`src/rtl/flag_setting_unit_pkg.sv`:
```
// Shared types and constants for the NZCV flag-setting unit.
// Bit order of every flag vector: [3]=N, [2]=Z, [1]=C, [0]=V.
package flag_setting_unit_pkg;

    // Packed view of the architectural flags, MSB first.
    typedef struct packed {
        logic n;
        logic z;
        logic c;
        logic v;
    } nzcv_t;

    // Bit positions inside a flag vector.
    localparam int FLAG_N = 3;
    localparam int FLAG_Z = 2;
    localparam int FLAG_C = 1;
    localparam int FLAG_V = 0;

    // Exception sequencing states: one-deep shadow only, no nesting.
    typedef enum logic [0:0] {
        NORMAL = 1'b0,
        EXC    = 1'b1
    } exc_state_t;

    // Value loaded into the flag and shadow registers on reset.
    localparam logic [3:0] RESET_FLAGS_DEFAULT = 4'b0000;

endpackage

```
`src/rtl/flag_next_logic.sv`:
```
// Combinational next-value mux for the flag register.
// A taken restore wins over any ALU commit; otherwise the N,Z and C,V groups
// are replaced independently under their own write enables.
module flag_next_logic
    import flag_setting_unit_pkg::*;
#(
    parameter int FLAG_W = 4
) (
    input  logic [FLAG_W-1:0] flags,
    input  logic [FLAG_W-1:0] shadow,
    input  logic [FLAG_W-1:0] alu_flags,
    input  logic              commit,
    input  logic [1:0]        flag_w,
    input  logic              restore,
    output logic [FLAG_W-1:0] next_flags
);

    // Select restore source, else merge committed groups into current flags.
    always_comb begin
        next_flags = flags;
        if (restore) begin
            next_flags = shadow;
        end else if (commit) begin
            if (flag_w[1]) begin
                next_flags[FLAG_N:FLAG_Z] = alu_flags[FLAG_N:FLAG_Z];
            end
            if (flag_w[0]) begin
                next_flags[FLAG_C:FLAG_V] = alu_flags[FLAG_C:FLAG_V];
            end
        end
    end

endmodule

```
`src/rtl/flag_setting_unit.sv`:
```
// Architectural NZCV flag register with a one-deep exception shadow.
// Optional build macro FLAG_SETTING_BYPASS_EN: when defined, flags_out shows
// the value the flag register will hold after the current edge (zero-latency
// forwarding); when undefined, flags_out is the flag register itself.
// Sequencing errors (save while in EXC, restore while in NORMAL) are sticky
// until reset.
module flag_setting_unit
    import flag_setting_unit_pkg::*;
#(
    parameter int               FLAG_W      = 4,
    parameter logic [FLAG_W-1:0] RESET_FLAGS = RESET_FLAGS_DEFAULT
) (
    input  logic              clk,
    input  logic              rst,
    input  logic [FLAG_W-1:0] alu_flags,
    input  logic              alu_valid,
    input  logic [1:0]        flag_w,
    input  logic              cond_ex,
    input  logic              stall,
    input  logic              flush,
    input  logic              save,
    input  logic              restore,
    output logic [FLAG_W-1:0] flags_out,
    output logic              in_exc,
    output logic              seq_err
);

    logic [FLAG_W-1:0] flags_q;
    logic [FLAG_W-1:0] shadow_q;
    logic [FLAG_W-1:0] next_flags;
    logic              seq_err_q;
    exc_state_t        state_q;
    exc_state_t        state_d;

    logic commit;
    logic do_save;
    logic do_restore;
    logic bad_seq;

    // Qualify the ALU commit and decode the exception controls against state.
    always_comb begin
        commit     = alu_valid & cond_ex & ~stall & ~flush;
        do_save    = (state_q == NORMAL) & save;
        do_restore = (state_q == EXC) & restore;
        bad_seq    = ((state_q == EXC) & save) | ((state_q == NORMAL) & restore);
    end

    flag_next_logic #(
        .FLAG_W (FLAG_W)
    ) u_next (
        .flags      (flags_q),
        .shadow     (shadow_q),
        .alu_flags  (alu_flags),
        .commit     (commit),
        .flag_w     (flag_w),
        .restore    (do_restore),
        .next_flags (next_flags)
    );

    // Flag, shadow and sticky-error registers; reset overrides everything.
    always_ff @(posedge clk) begin
        if (!rst) begin
            flags_q   <= RESET_FLAGS;
            shadow_q  <= RESET_FLAGS;
            seq_err_q <= 1'b0;
        end else begin
            flags_q <= next_flags;
            if (do_save) begin
                shadow_q <= next_flags;
            end
            if (bad_seq) begin
                seq_err_q <= 1'b1;
            end
        end
    end

    // FSM state register.
    always_ff @(posedge clk) begin
        if (!rst) begin
            state_q <= NORMAL;
        end else begin
            state_q <= state_d;
        end
    end

    // FSM next state: save enters EXC from NORMAL, restore leaves it.
    always_comb begin
        state_d = state_q;
        case (state_q)
            NORMAL:  if (save)    state_d = EXC;
            EXC:     if (restore) state_d = NORMAL;
            default: state_d = NORMAL;
        endcase
    end

    // FSM outputs and flag presentation to the conditional unit.
    always_comb begin
        in_exc  = (state_q == EXC);
        seq_err = seq_err_q;
`ifdef FLAG_SETTING_BYPASS_EN
        flags_out = rst ? next_flags : RESET_FLAGS;
`else
        flags_out = flags_q;
`endif
    end

endmodule
```
`config.mk`:
```
export PLATFORM = ihp-sg13g2
export DESIGN_NAME = flag_setting_unit
export DESIGN_NICKNAME = d
export VERILOG_FILES = /design/src/rtl/flag_setting_unit_pkg.sv /design/src/rtl/flag_next_logic.sv /design/src/rtl/flag_setting_unit.sv
export SDC_FILE = /design/constraint.sdc
export NUM_CORES = 1
export LEC_CHECK = 0
export ABC_AREA = 1
export BUFFER_PORTS_ARGS = -buffer_cell sg13g2_buf_2
export CAP_MARGIN = 15
export CORE_AREA = 25 25 88 91
export CTS_CLUSTER_SIZE = 5
export DETAILED_ROUTE_END_ITERATION = 7
export DIE_AREA = 0 0 113 116
export GPL_TIMING_DRIVEN = 1
export HOLD_SLACK_MARGIN = 0.02
export PLACE_DENSITY = 0.44
export SLEW_MARGIN = 20
export SYNTH_ARGS = -nofsm -noshare
export SYNTH_HDL_FRONTEND = slang
export SYNTH_SLANG_ARGS = --single-unit
```
`constraint.sdc`:
```
create_clock -name clk -period 2.2 [get_ports clk]
set_clock_uncertainty 0.15 [all_clocks]
set_input_delay 0.22 -clock clk [delete_from_list [all_inputs] [get_ports clk]]
set_output_delay 0.22 -clock clk [all_outputs]
set_load 0.02 [all_outputs]
```
==> run_results.csv, run 1 <==
group,metric,value,unit
synth,synth_common_cells,"10 x dfrbpq_1, 6 x nand2_2, 6 x nand3_1, 5 x nand2_1, 5 x nor2_1",
timing,fin_ws,1250,ps
critical_path,slowest_stage,"dfrbpq_1",
clock_network,clockBufferDepth,2,
timing,drv_fanout,0,
critical_path,worstReg2RegEnd,"shadow_q[1]",
synth,ys_top_cells_by_area,"dfrbpq_1 52%, nand2_2 7.0%, a21oi_2 6.2%",
timing,rsz0062_at_grt,"false",
clock_network,cts_made_buffers,3,
global_route,globalRouteOverflowTotal,0,
critical_path,crit_top_cell,"nand2_2",
global_route,antenna_found_initial,0,
final_layout,final_cells,89,
critical_path,reg2reg_slack,1250,ps
die,rows,17,
placed_design,dp_cells,86,
clock_network,clock-sinks,10,
pwr,ir_drop,0.00126,V
global_route,track_usage,0.0217,
pwr,leakage,178,nW
clock_network,clock_latency,160,ps
flow_run,maxCapViolations,0,
global_route,grt_pass1_wl,2960,µm
critical_path,cp-start-kind,"register",
status,status,"complete, no violations",
critical_path,worstSetupEndpoint,"shadow_q[1]",
timing,tightest_slew,215,ps
clock_network,post_cts_resized,0,
final_layout,multi_input_area,417,µm²
synth,synth_area,938,µm²
die,initial_core_util,0.234,
clock_network,cts_tree,"done",
placed_design,port_buffers,19,
critical_path,critical_path.max_stage_delay,250,ps
die,die_y,116,µm
final_layout,num_antenna_cells,0,
detailed_routing,wirelength,1900,µm
timing,fin_tns_setup,0,ps
placed_design,pre_cts_slack,1150,ps
critical_path,worstSetupPathType,"register to register",
critical_path,crit_start,"in_exc",
final_layout,fin_nets,105,
synth,ys_seq_elements,10,
pwr,power.density,314,nW/µm²
synth,synth_ff_type,"dfrbpq_1",
die,ios,20,
timing,drv_slew,0,
synth,synth_top_area_frac,0.522,
final_layout,area.sequential,490,µm²
final_layout,syn_to_final_growth,28.2,%
critical_path,crit_path_end_kind,"register",
clock_network,hold_buffers,0,
global_route,grt_pass1_vias,493,
synth,synth_area_leader_cell,"dfrbpq_1",
final_layout,n_fill_cell,282,
timing,min_period,948,ps
critical_path,arrival,840,ps
die,num_tap_cells,0,
critical_path,cp.required,2090,ps
die,die-width,113,µm
synth,ys_seq_area_frac,0.522,
clock_network,clk_pin_slew,60,ps
global_route,grt_max_degree,9,
detailed_routing,avgRoutedWirePerCell,21.3,µm
detailed_routing,drt_iter0_drc,7,
timing,relSlewSlack,0.914,
placed_design,dp_hpwl,1610,µm
min_path,hp-class,"input pin to register",
final_layout,finish.instance_area,1200,µm²
timing,setup-violations-final,0,
synth,avgSynthCellArea,16.2,µm²
clock_network,postCtsSetupRepairBufs,0,
clock_network,htree_levels,1,
detailed_routing,ant_nets,0,
critical_path,crit_path_cell_trace,"nand2_2, inv_1, nand2b_1, nand2_2, a21oi_2",
die,die_area,13100,µm²
synth,synth.most_common_cell,"dfrbpq_1",
placed_design,post_dp_cell_area,1180,µm²
clock_network,clockRootBuffer,"buf_2",
detailed_routing,first_pass_iters,2,
timing,max_freq,1050,MHz
synth,yosysWarnings,1,
final_layout,drive_above_1_share,0.393,
critical_path,r2r_start,"in_exc",
detailed_routing,drc_errors,0,
timing,hold_viol_final,0,
die,core_area,4010,µm²
detailed_routing,viasPerCell,4.97,
detailed_routing,via_count,442,
critical_path,crit_fanout,6,
synth,syn_inst,58,
critical_path,reg2reg_depth,5,
synth,synth_cell_types,16,
pwr,finalPower,0.378,mW
timing,finalCritPeriodShare,0.431,
placed_design,gp_congestion,0.528,
## placed cells by master (no fill, tap or decap), types with 5 or more instances in the layout
| cell type | n |
|---|---|
| buf_2 | 22 |
| dfrbpq_1 | 10 |
| nand2_1 | 5 |
| nand2_2 | 6 |
| nand3_1 | 6 |
| nor2_1 | 5 |
| tiehi | 10 |
## stage by stage
stage	utilization	hold WS, ps
after detailed placement	0.293	158
final	0.300	101
after global placement	0.293	153
after CTS	0.300	91.0
after floorplan	-	167
after global routing	0.300	101
## cell families after synthesis
group	after synthesis	synth area share
and+or+nand+nor	33	0.325
AOI/OAI and AO/OA	10	0.120
DFF	10	0.522
buffers and inverters	4	0.0251
other	1	0.00774
## registers in the layout, summed over array words and instances, names as in the netlist
| register | count |
|---|---|
| shadow_q | 4 |
| seq_err | 1 |
| in_exc | 1 |
| flags_out | 4 |
## area by class of cell
type | instances | area share
Sequential cell | 10 | 0.407
Inverter | 4 | 0.0196
Multi-Input combinational cell | 43 | 0.347
Tie cell | 10 | 0.0603
Clock buffer | 3 | 0.0226
Timing Repair Buffer | 19 | 0.143
## worst min path at each step
stage	start	depth (start not counted)	endpoint
after floorplan	rst	2	shadow_q[0]
after global placement	seq_err	2	seq_err
after detailed placement	seq_err	2	seq_err
after CTS	save	3	seq_err
after global routing	save	3	seq_err
final	save	3	seq_err
## where the power goes
| group | internal (mW) | switching [mW] |
|---|---|---|
| Clock | 0.0271 | 0.0352 |
| Combinational | 0.0212 | 0.0288 |
| Sequential | 0.261 | 0.00478 |
| Total | 0.309 | 0.0687 |
## per-layer routing
| layer | global-route usage | wire, µm | vias to the layer above |
|---|---|---|---|
| Metal1 | - | - | 258 |
| Metal2 | 0.0552 | 1040 | 184 |
| Metal3 | 0.0336 | 854 | 0 |
| Metal4 | 0 | 0 | 0 |
| Metal5 | 0 | 0 | - |
## critical path, delay by kind of cell, from the launching register on
kind / cells / cell delay, ps
flip-flops: 1 / 250
AND/OR/NAND/NOR: 3 / 260
buffers and inverters: 1 / 120
AO/OA/AOI/OAI: 1 / 50
(Power assumes the default switching activity.)
==> inputs of run 2 (changes only) <==
- clock period: 2.2 -> 0.9 ns (I/O delays scaled with it)
==> run 2 against run 1 <==
Hold slack worse by 74 ps. Cell area up 8.1%. Worst setup slack worse by 1200 ps. Total power rose to 2.5 times the previous value.
==> run_results.csv, run 2 (synthesized netlist as in run 1, its figures left out) <==
group,metric,value,unit
global_route,antenna_found_initial,0,
die,rows,17,
detailed_routing,wirelength,1950,µm
die,die-width,113,µm
die,num_tap_cells,0,
critical_path,crit_fanout,4,
die,core_area,4010,µm²
timing,min_period,827,ps
timing,max_freq,1210,MHz
global_route,grt_pass1_vias,494,
clock_network,cts_tree,"done",
detailed_routing,drc_errors,0,
detailed_routing,viasPerCell,5.04,
clock_network,clockBufferDepth,2,
final_layout,area.sequential,492,µm²
status,status,"complete, no violations",
global_route,grt_max_degree,9,
critical_path,cp-start-kind,"register",
pwr,finalPower,0.950,mW
final_layout,num_antenna_cells,0,
clock_network,htree_levels,1,
detailed_routing,via_count,484,
final_layout,final_common_cell,"buf_2",
clock_network,clock_latency,160,ps
critical_path,reg2reg_depth,5,
final_layout,fin_nets,112,
critical_path,slowest_stage,"dfrbpq_2",
timing,drv_fanout,0,
timing,finalCritPeriodShare,0.919,
detailed_routing,first_pass_iters,4,
pwr,leakage,173,nW
flow_run,maxCapViolations,0,
die,die_area,13100,µm²
clock_network,postCtsSetupRepairBufs,0,
placed_design,gp_congestion,0.528,
die,initial_core_util,0.234,
clock_network,clock-sinks,10,
die,die_y,116,µm
global_route,track_usage,0.0224,
min_path,hp-class,"input pin to register",
final_layout,multi_input_area,417,µm²
final_layout,drive_above_1_share,0.396,
final_layout,n_fill_cell,284,
timing,rsz0062_at_grt,"false",
critical_path,critical_path.max_stage_delay,210,ps
placed_design,port_buffers,19,
timing,setup-violations-final,0,
critical_path,arrival,590,ps
min_path,min_path_cells,3,
critical_path,worstSetupPathType,"register to output pin",
clock_network,cts_made_buffers,3,
pwr,power.density,730,nW/µm²
clock_network,clockRootBuffer,"buf_2",
placed_design,dp_hpwl,1610,µm
detailed_routing,drt_iter0_drc,22,
detailed_routing,ant_nets,0,
global_route,globalRouteOverflowTotal,0,
clock_network,clk_pin_slew,60,ps
critical_path,cp.required,660,ps
timing,hold_viol_final,0,
timing,tightest_slew,185,ps
die,ios,20,
pwr,ir_drop,0.00745,V
critical_path,crit_path_cell_trace,"buf_1, buf_2",
final_layout,syn_to_final_growth,38.7,%
timing,relSlewSlack,0.926,
final_layout,layout_common_cells,"22 x buf_2, 10 x tiehi, 9 x dfrbpq_1",
placed_design,post_dp_cell_area,1220,µm²
critical_path,crit_path_end_kind,"output pin",
timing,drv_slew,0,
detailed_routing,avgRoutedWirePerCell,20.3,µm
final_layout,finish.instance_area,1300,µm²
global_route,grt_pass1_wl,3030,µm
run 2: repair_timing:
action,4_1_cts,5_1_grt
hold endpoints to repair,6,0
setup endpoints to repair,0,7
gates resized for setup,0,2
hold buffers,3,0
run 2: metal layers:
metal	routed length, µm	global-route usage
Metal2	1020	0.0566
Metal3	929	0.0350
Metal4	3	0
Metal5	0	0
run 2: cell type report:
class | count | share of cell area
inverter | 4 | 0.0195
timing repair buffer | 26 | 0.205
tie | 10 | 0.0558
multi-input combinational | 43 | 0.321
sequential | 10 | 0.378
clock buffer | 3 | 0.0209
run 2: stage by stage:
step / setup WS, ps / utilization / setup TNS [ps] / instances / hold slack [ps]
floorplan: 1.69 / - / 0 / 67 / 36.9
global placement: -9.39 / 0.305 / -25.5 / 90 / 139
detailed placement: -22.2 / 0.305 / -37.2 / 90 / 140
CTS: 30.7 / 0.324 / 0 / 96 / 26.7
global route: 10.5 / 0.324 / 0 / 96 / 35.0
finish: 72.6 / 0.324 / 0 / 96 / 26.9
run 2: final timing paths:
kind	slack, ps	endpoint	startpoint
hold / removal	30	seq_err	rst
setup / recovery	70	in_exc	in_exc
setup reg to reg	80	shadow_q[3]	in_exc
hold reg to reg	170	seq_err	seq_err
run 2: report_power, final:
part / total [mW] / internal [mW] / switching [mW]
Combinational: 0.141 / 0.0660 / 0.0750
Sequential: 0.649 / 0.638 / 0.0104
Clock: 0.160 / 0.0664 / 0.0937
Total: 0.950 / 0.771 / 0.179
run 2: worst max-delay path: cells and delay by family, from the launching register on:
kind	cells	cell delay (ps)
flops	1	210
buf+inv	2	210
==> inputs of run 3 (changes only) <==
- ABC_CLOCK_PERIOD_IN_PS: unset -> 900
- RECOVER_POWER: unset -> 50
==> run 3 against run 2 <==
Register-to-register slack about the same. Worst setup slack about the same. Routed wire length down 0.26%. First-iteration DRC count unchanged. Clock power about the same. Die area is the same. Core utilization fell by 0.27 points. Combinational power decreased by 3%. Flip-flop and latch count is the same. Clock-buffer cell count is the same. Total power shrank 0.39%. Critical endpoint unchanged. Largest power group unchanged.
==> run_results.csv, run 3 (synthesized netlist as in run 1, its figures left out) <==
group,metric,value,unit
pwr,finalPower,0.946,mW
critical_path,reg2reg_slack,80,ps
final_layout,n_fill_cell,281,
die,die_area,13100,µm²
global_route,grt_pass1_vias,494,
timing,drv_fanout,0,
die,num_tap_cells,0,
detailed_routing,via_count,478,
die,die-width,113,µm
final_layout,multi_input_area,417,µm²
critical_path,crit_path_cell_trace,"buf_1, buf_2",
flow_run,maxCapViolations,0,
timing,rsz0062_at_grt,"false",
die,initial_core_util,0.234,
critical_path,critPathBufInv,2,
min_path,hp-class,"input pin to register",
timing,relSlewSlack,0.926,
die,die_y,116,µm
placed_design,gp_congestion,0.528,
timing,min_period,827,ps
die,rows,17,
final_layout,num_antenna_cells,0,
global_route,grt_pass1_wl,3030,µm
global_route,grt_max_degree,9,
final_layout,fin_util,0.322,
status,status,"complete, no violations",
detailed_routing,wirelength,1950,µm
clock_network,clockBufferDepth,2,
final_layout,layout_common_cells,"16 x buf_2, 10 x tiehi, 9 x dfrbpq_1, 9 x buf_1",
timing,hold_viol_final,0,
final_layout,fin_nets,112,
detailed_routing,ant_nets,0,
placed_design,port_buffers,19,
timing,setup-violations-final,0,
timing,drv_slew,0,
clock_network,clock-sinks,10,
global_route,track_usage,0.0224,
timing,hold_slack,26.9,ps
placed_design,post_dp_cell_area,1220,µm²
detailed_routing,viasPerCell,4.98,
clock_network,clk_pin_slew,60,ps
pwr,ir_drop,0.00745,V
critical_path,worstSetupPathType,"register to output pin",
clock_network,htree_levels,1,
critical_path,crit_fanout,4,
timing,max_freq,1210,MHz
critical_path,cpLargestDelayFamily,"buffers and inverters",
detailed_routing,avgRoutedWirePerCell,20.3,µm
clock_network,cts_made_buffers,3,
final_layout,syn_to_final_growth,37.5,%
clock_network,clockRootBuffer,"buf_2",
critical_path,crit_path_end_kind,"output pin",
detailed_routing,first_pass_iters,4,
die,core_area,4010,µm²
placed_design,dp_hpwl,1610,µm
critical_path,critical_path.max_stage_delay,210,ps
die,ios,20,
global_route,globalRouteOverflowTotal,0,
global_route,antenna_found_initial,0,
pwr,leakage,173,nW
clock_network,cts_tree,"done",
final_layout,drive_above_1_share,0.333,
final_layout,final_common_cell,"buf_2",
final_layout,area.sequential,492,µm²
pwr,power.density,733,nW/µm²
critical_path,cp.required,660,ps
final_layout,finish.instance_area,1290,µm²
detailed_routing,drc_errors,0,
timing,tightest_slew,185,ps
critical_path,slowest_stage,"dfrbpq_2",
critical_path,arrival,590,ps
detailed_routing,drt_iter0_drc,22,
critical_path,cp-start-kind,"register",
timing,finalCritPeriodShare,0.919,
clock_network,clock_latency,160,ps
-- run 3: changes by cell type in the layout (fill, tap and decap cells not counted) --
cell and change:
buf_1 +6, buf_2 -6
-- run 3: per-layer routing --
metal	global-route usage	vias up	routed length, µm
Metal3	0.0350	0	930
Metal2	0.0566	207	1010
Metal4	0	0	0
Metal1	-	271	-
Metal5	0	-	0
-- run 3: cell type report --
class / count / area share
clock buffer: 3 / 0.0211
inverter: 4 / 0.0197
tie: 10 / 0.0563
timing repair buffer: 26 / 0.198
multi-input combinational: 43 / 0.323
sequential: 10 / 0.381
-- run 3: metrics by stage --
step	std cells	TNS, ps	setup slack (ps)
after CTS	96	0	30.7
final	96	0	72.6
after detailed placement	90	-37.2	-22.2
after global placement	90	-25.5	-9.39
after floorplan	67	0	1.69
after global routing	96	0	10.5
-- run 3: final timing paths --
path / from / depth (start not counted) / endpoint
max reg2reg: in_exc / 5 / shadow_q[3]
min: rst / 3 / seq_err
min reg2reg: seq_err / 2 / seq_err
max: in_exc / 2 / in_exc
-- run 3: power by group --
| part | internal (mW) | switching [mW] | total, mW |
|---|---|---|---|
| registers | 0.638 | 0.0102 | 0.649 |
| clock network | 0.0664 | 0.0937 | 0.160 |
| logic | 0.0625 | 0.0748 | 0.137 |
| total | 0.767 | 0.179 | 0.946 |
-- run 3: repair_timing --
action / in CTS / in global routing
hold endpoints to repair: 6 / 0
resized for setup: 0 / 2
hold buffers: 3 / 0
setup buffers: 0 / 0
setup endpoints to repair: 0 / 7
-- run 3: worst min-delay path, delay by kind of cell --
family | cells | cell delay, ps
buf+inv | 2 | 160
compound gates | 1 | 50
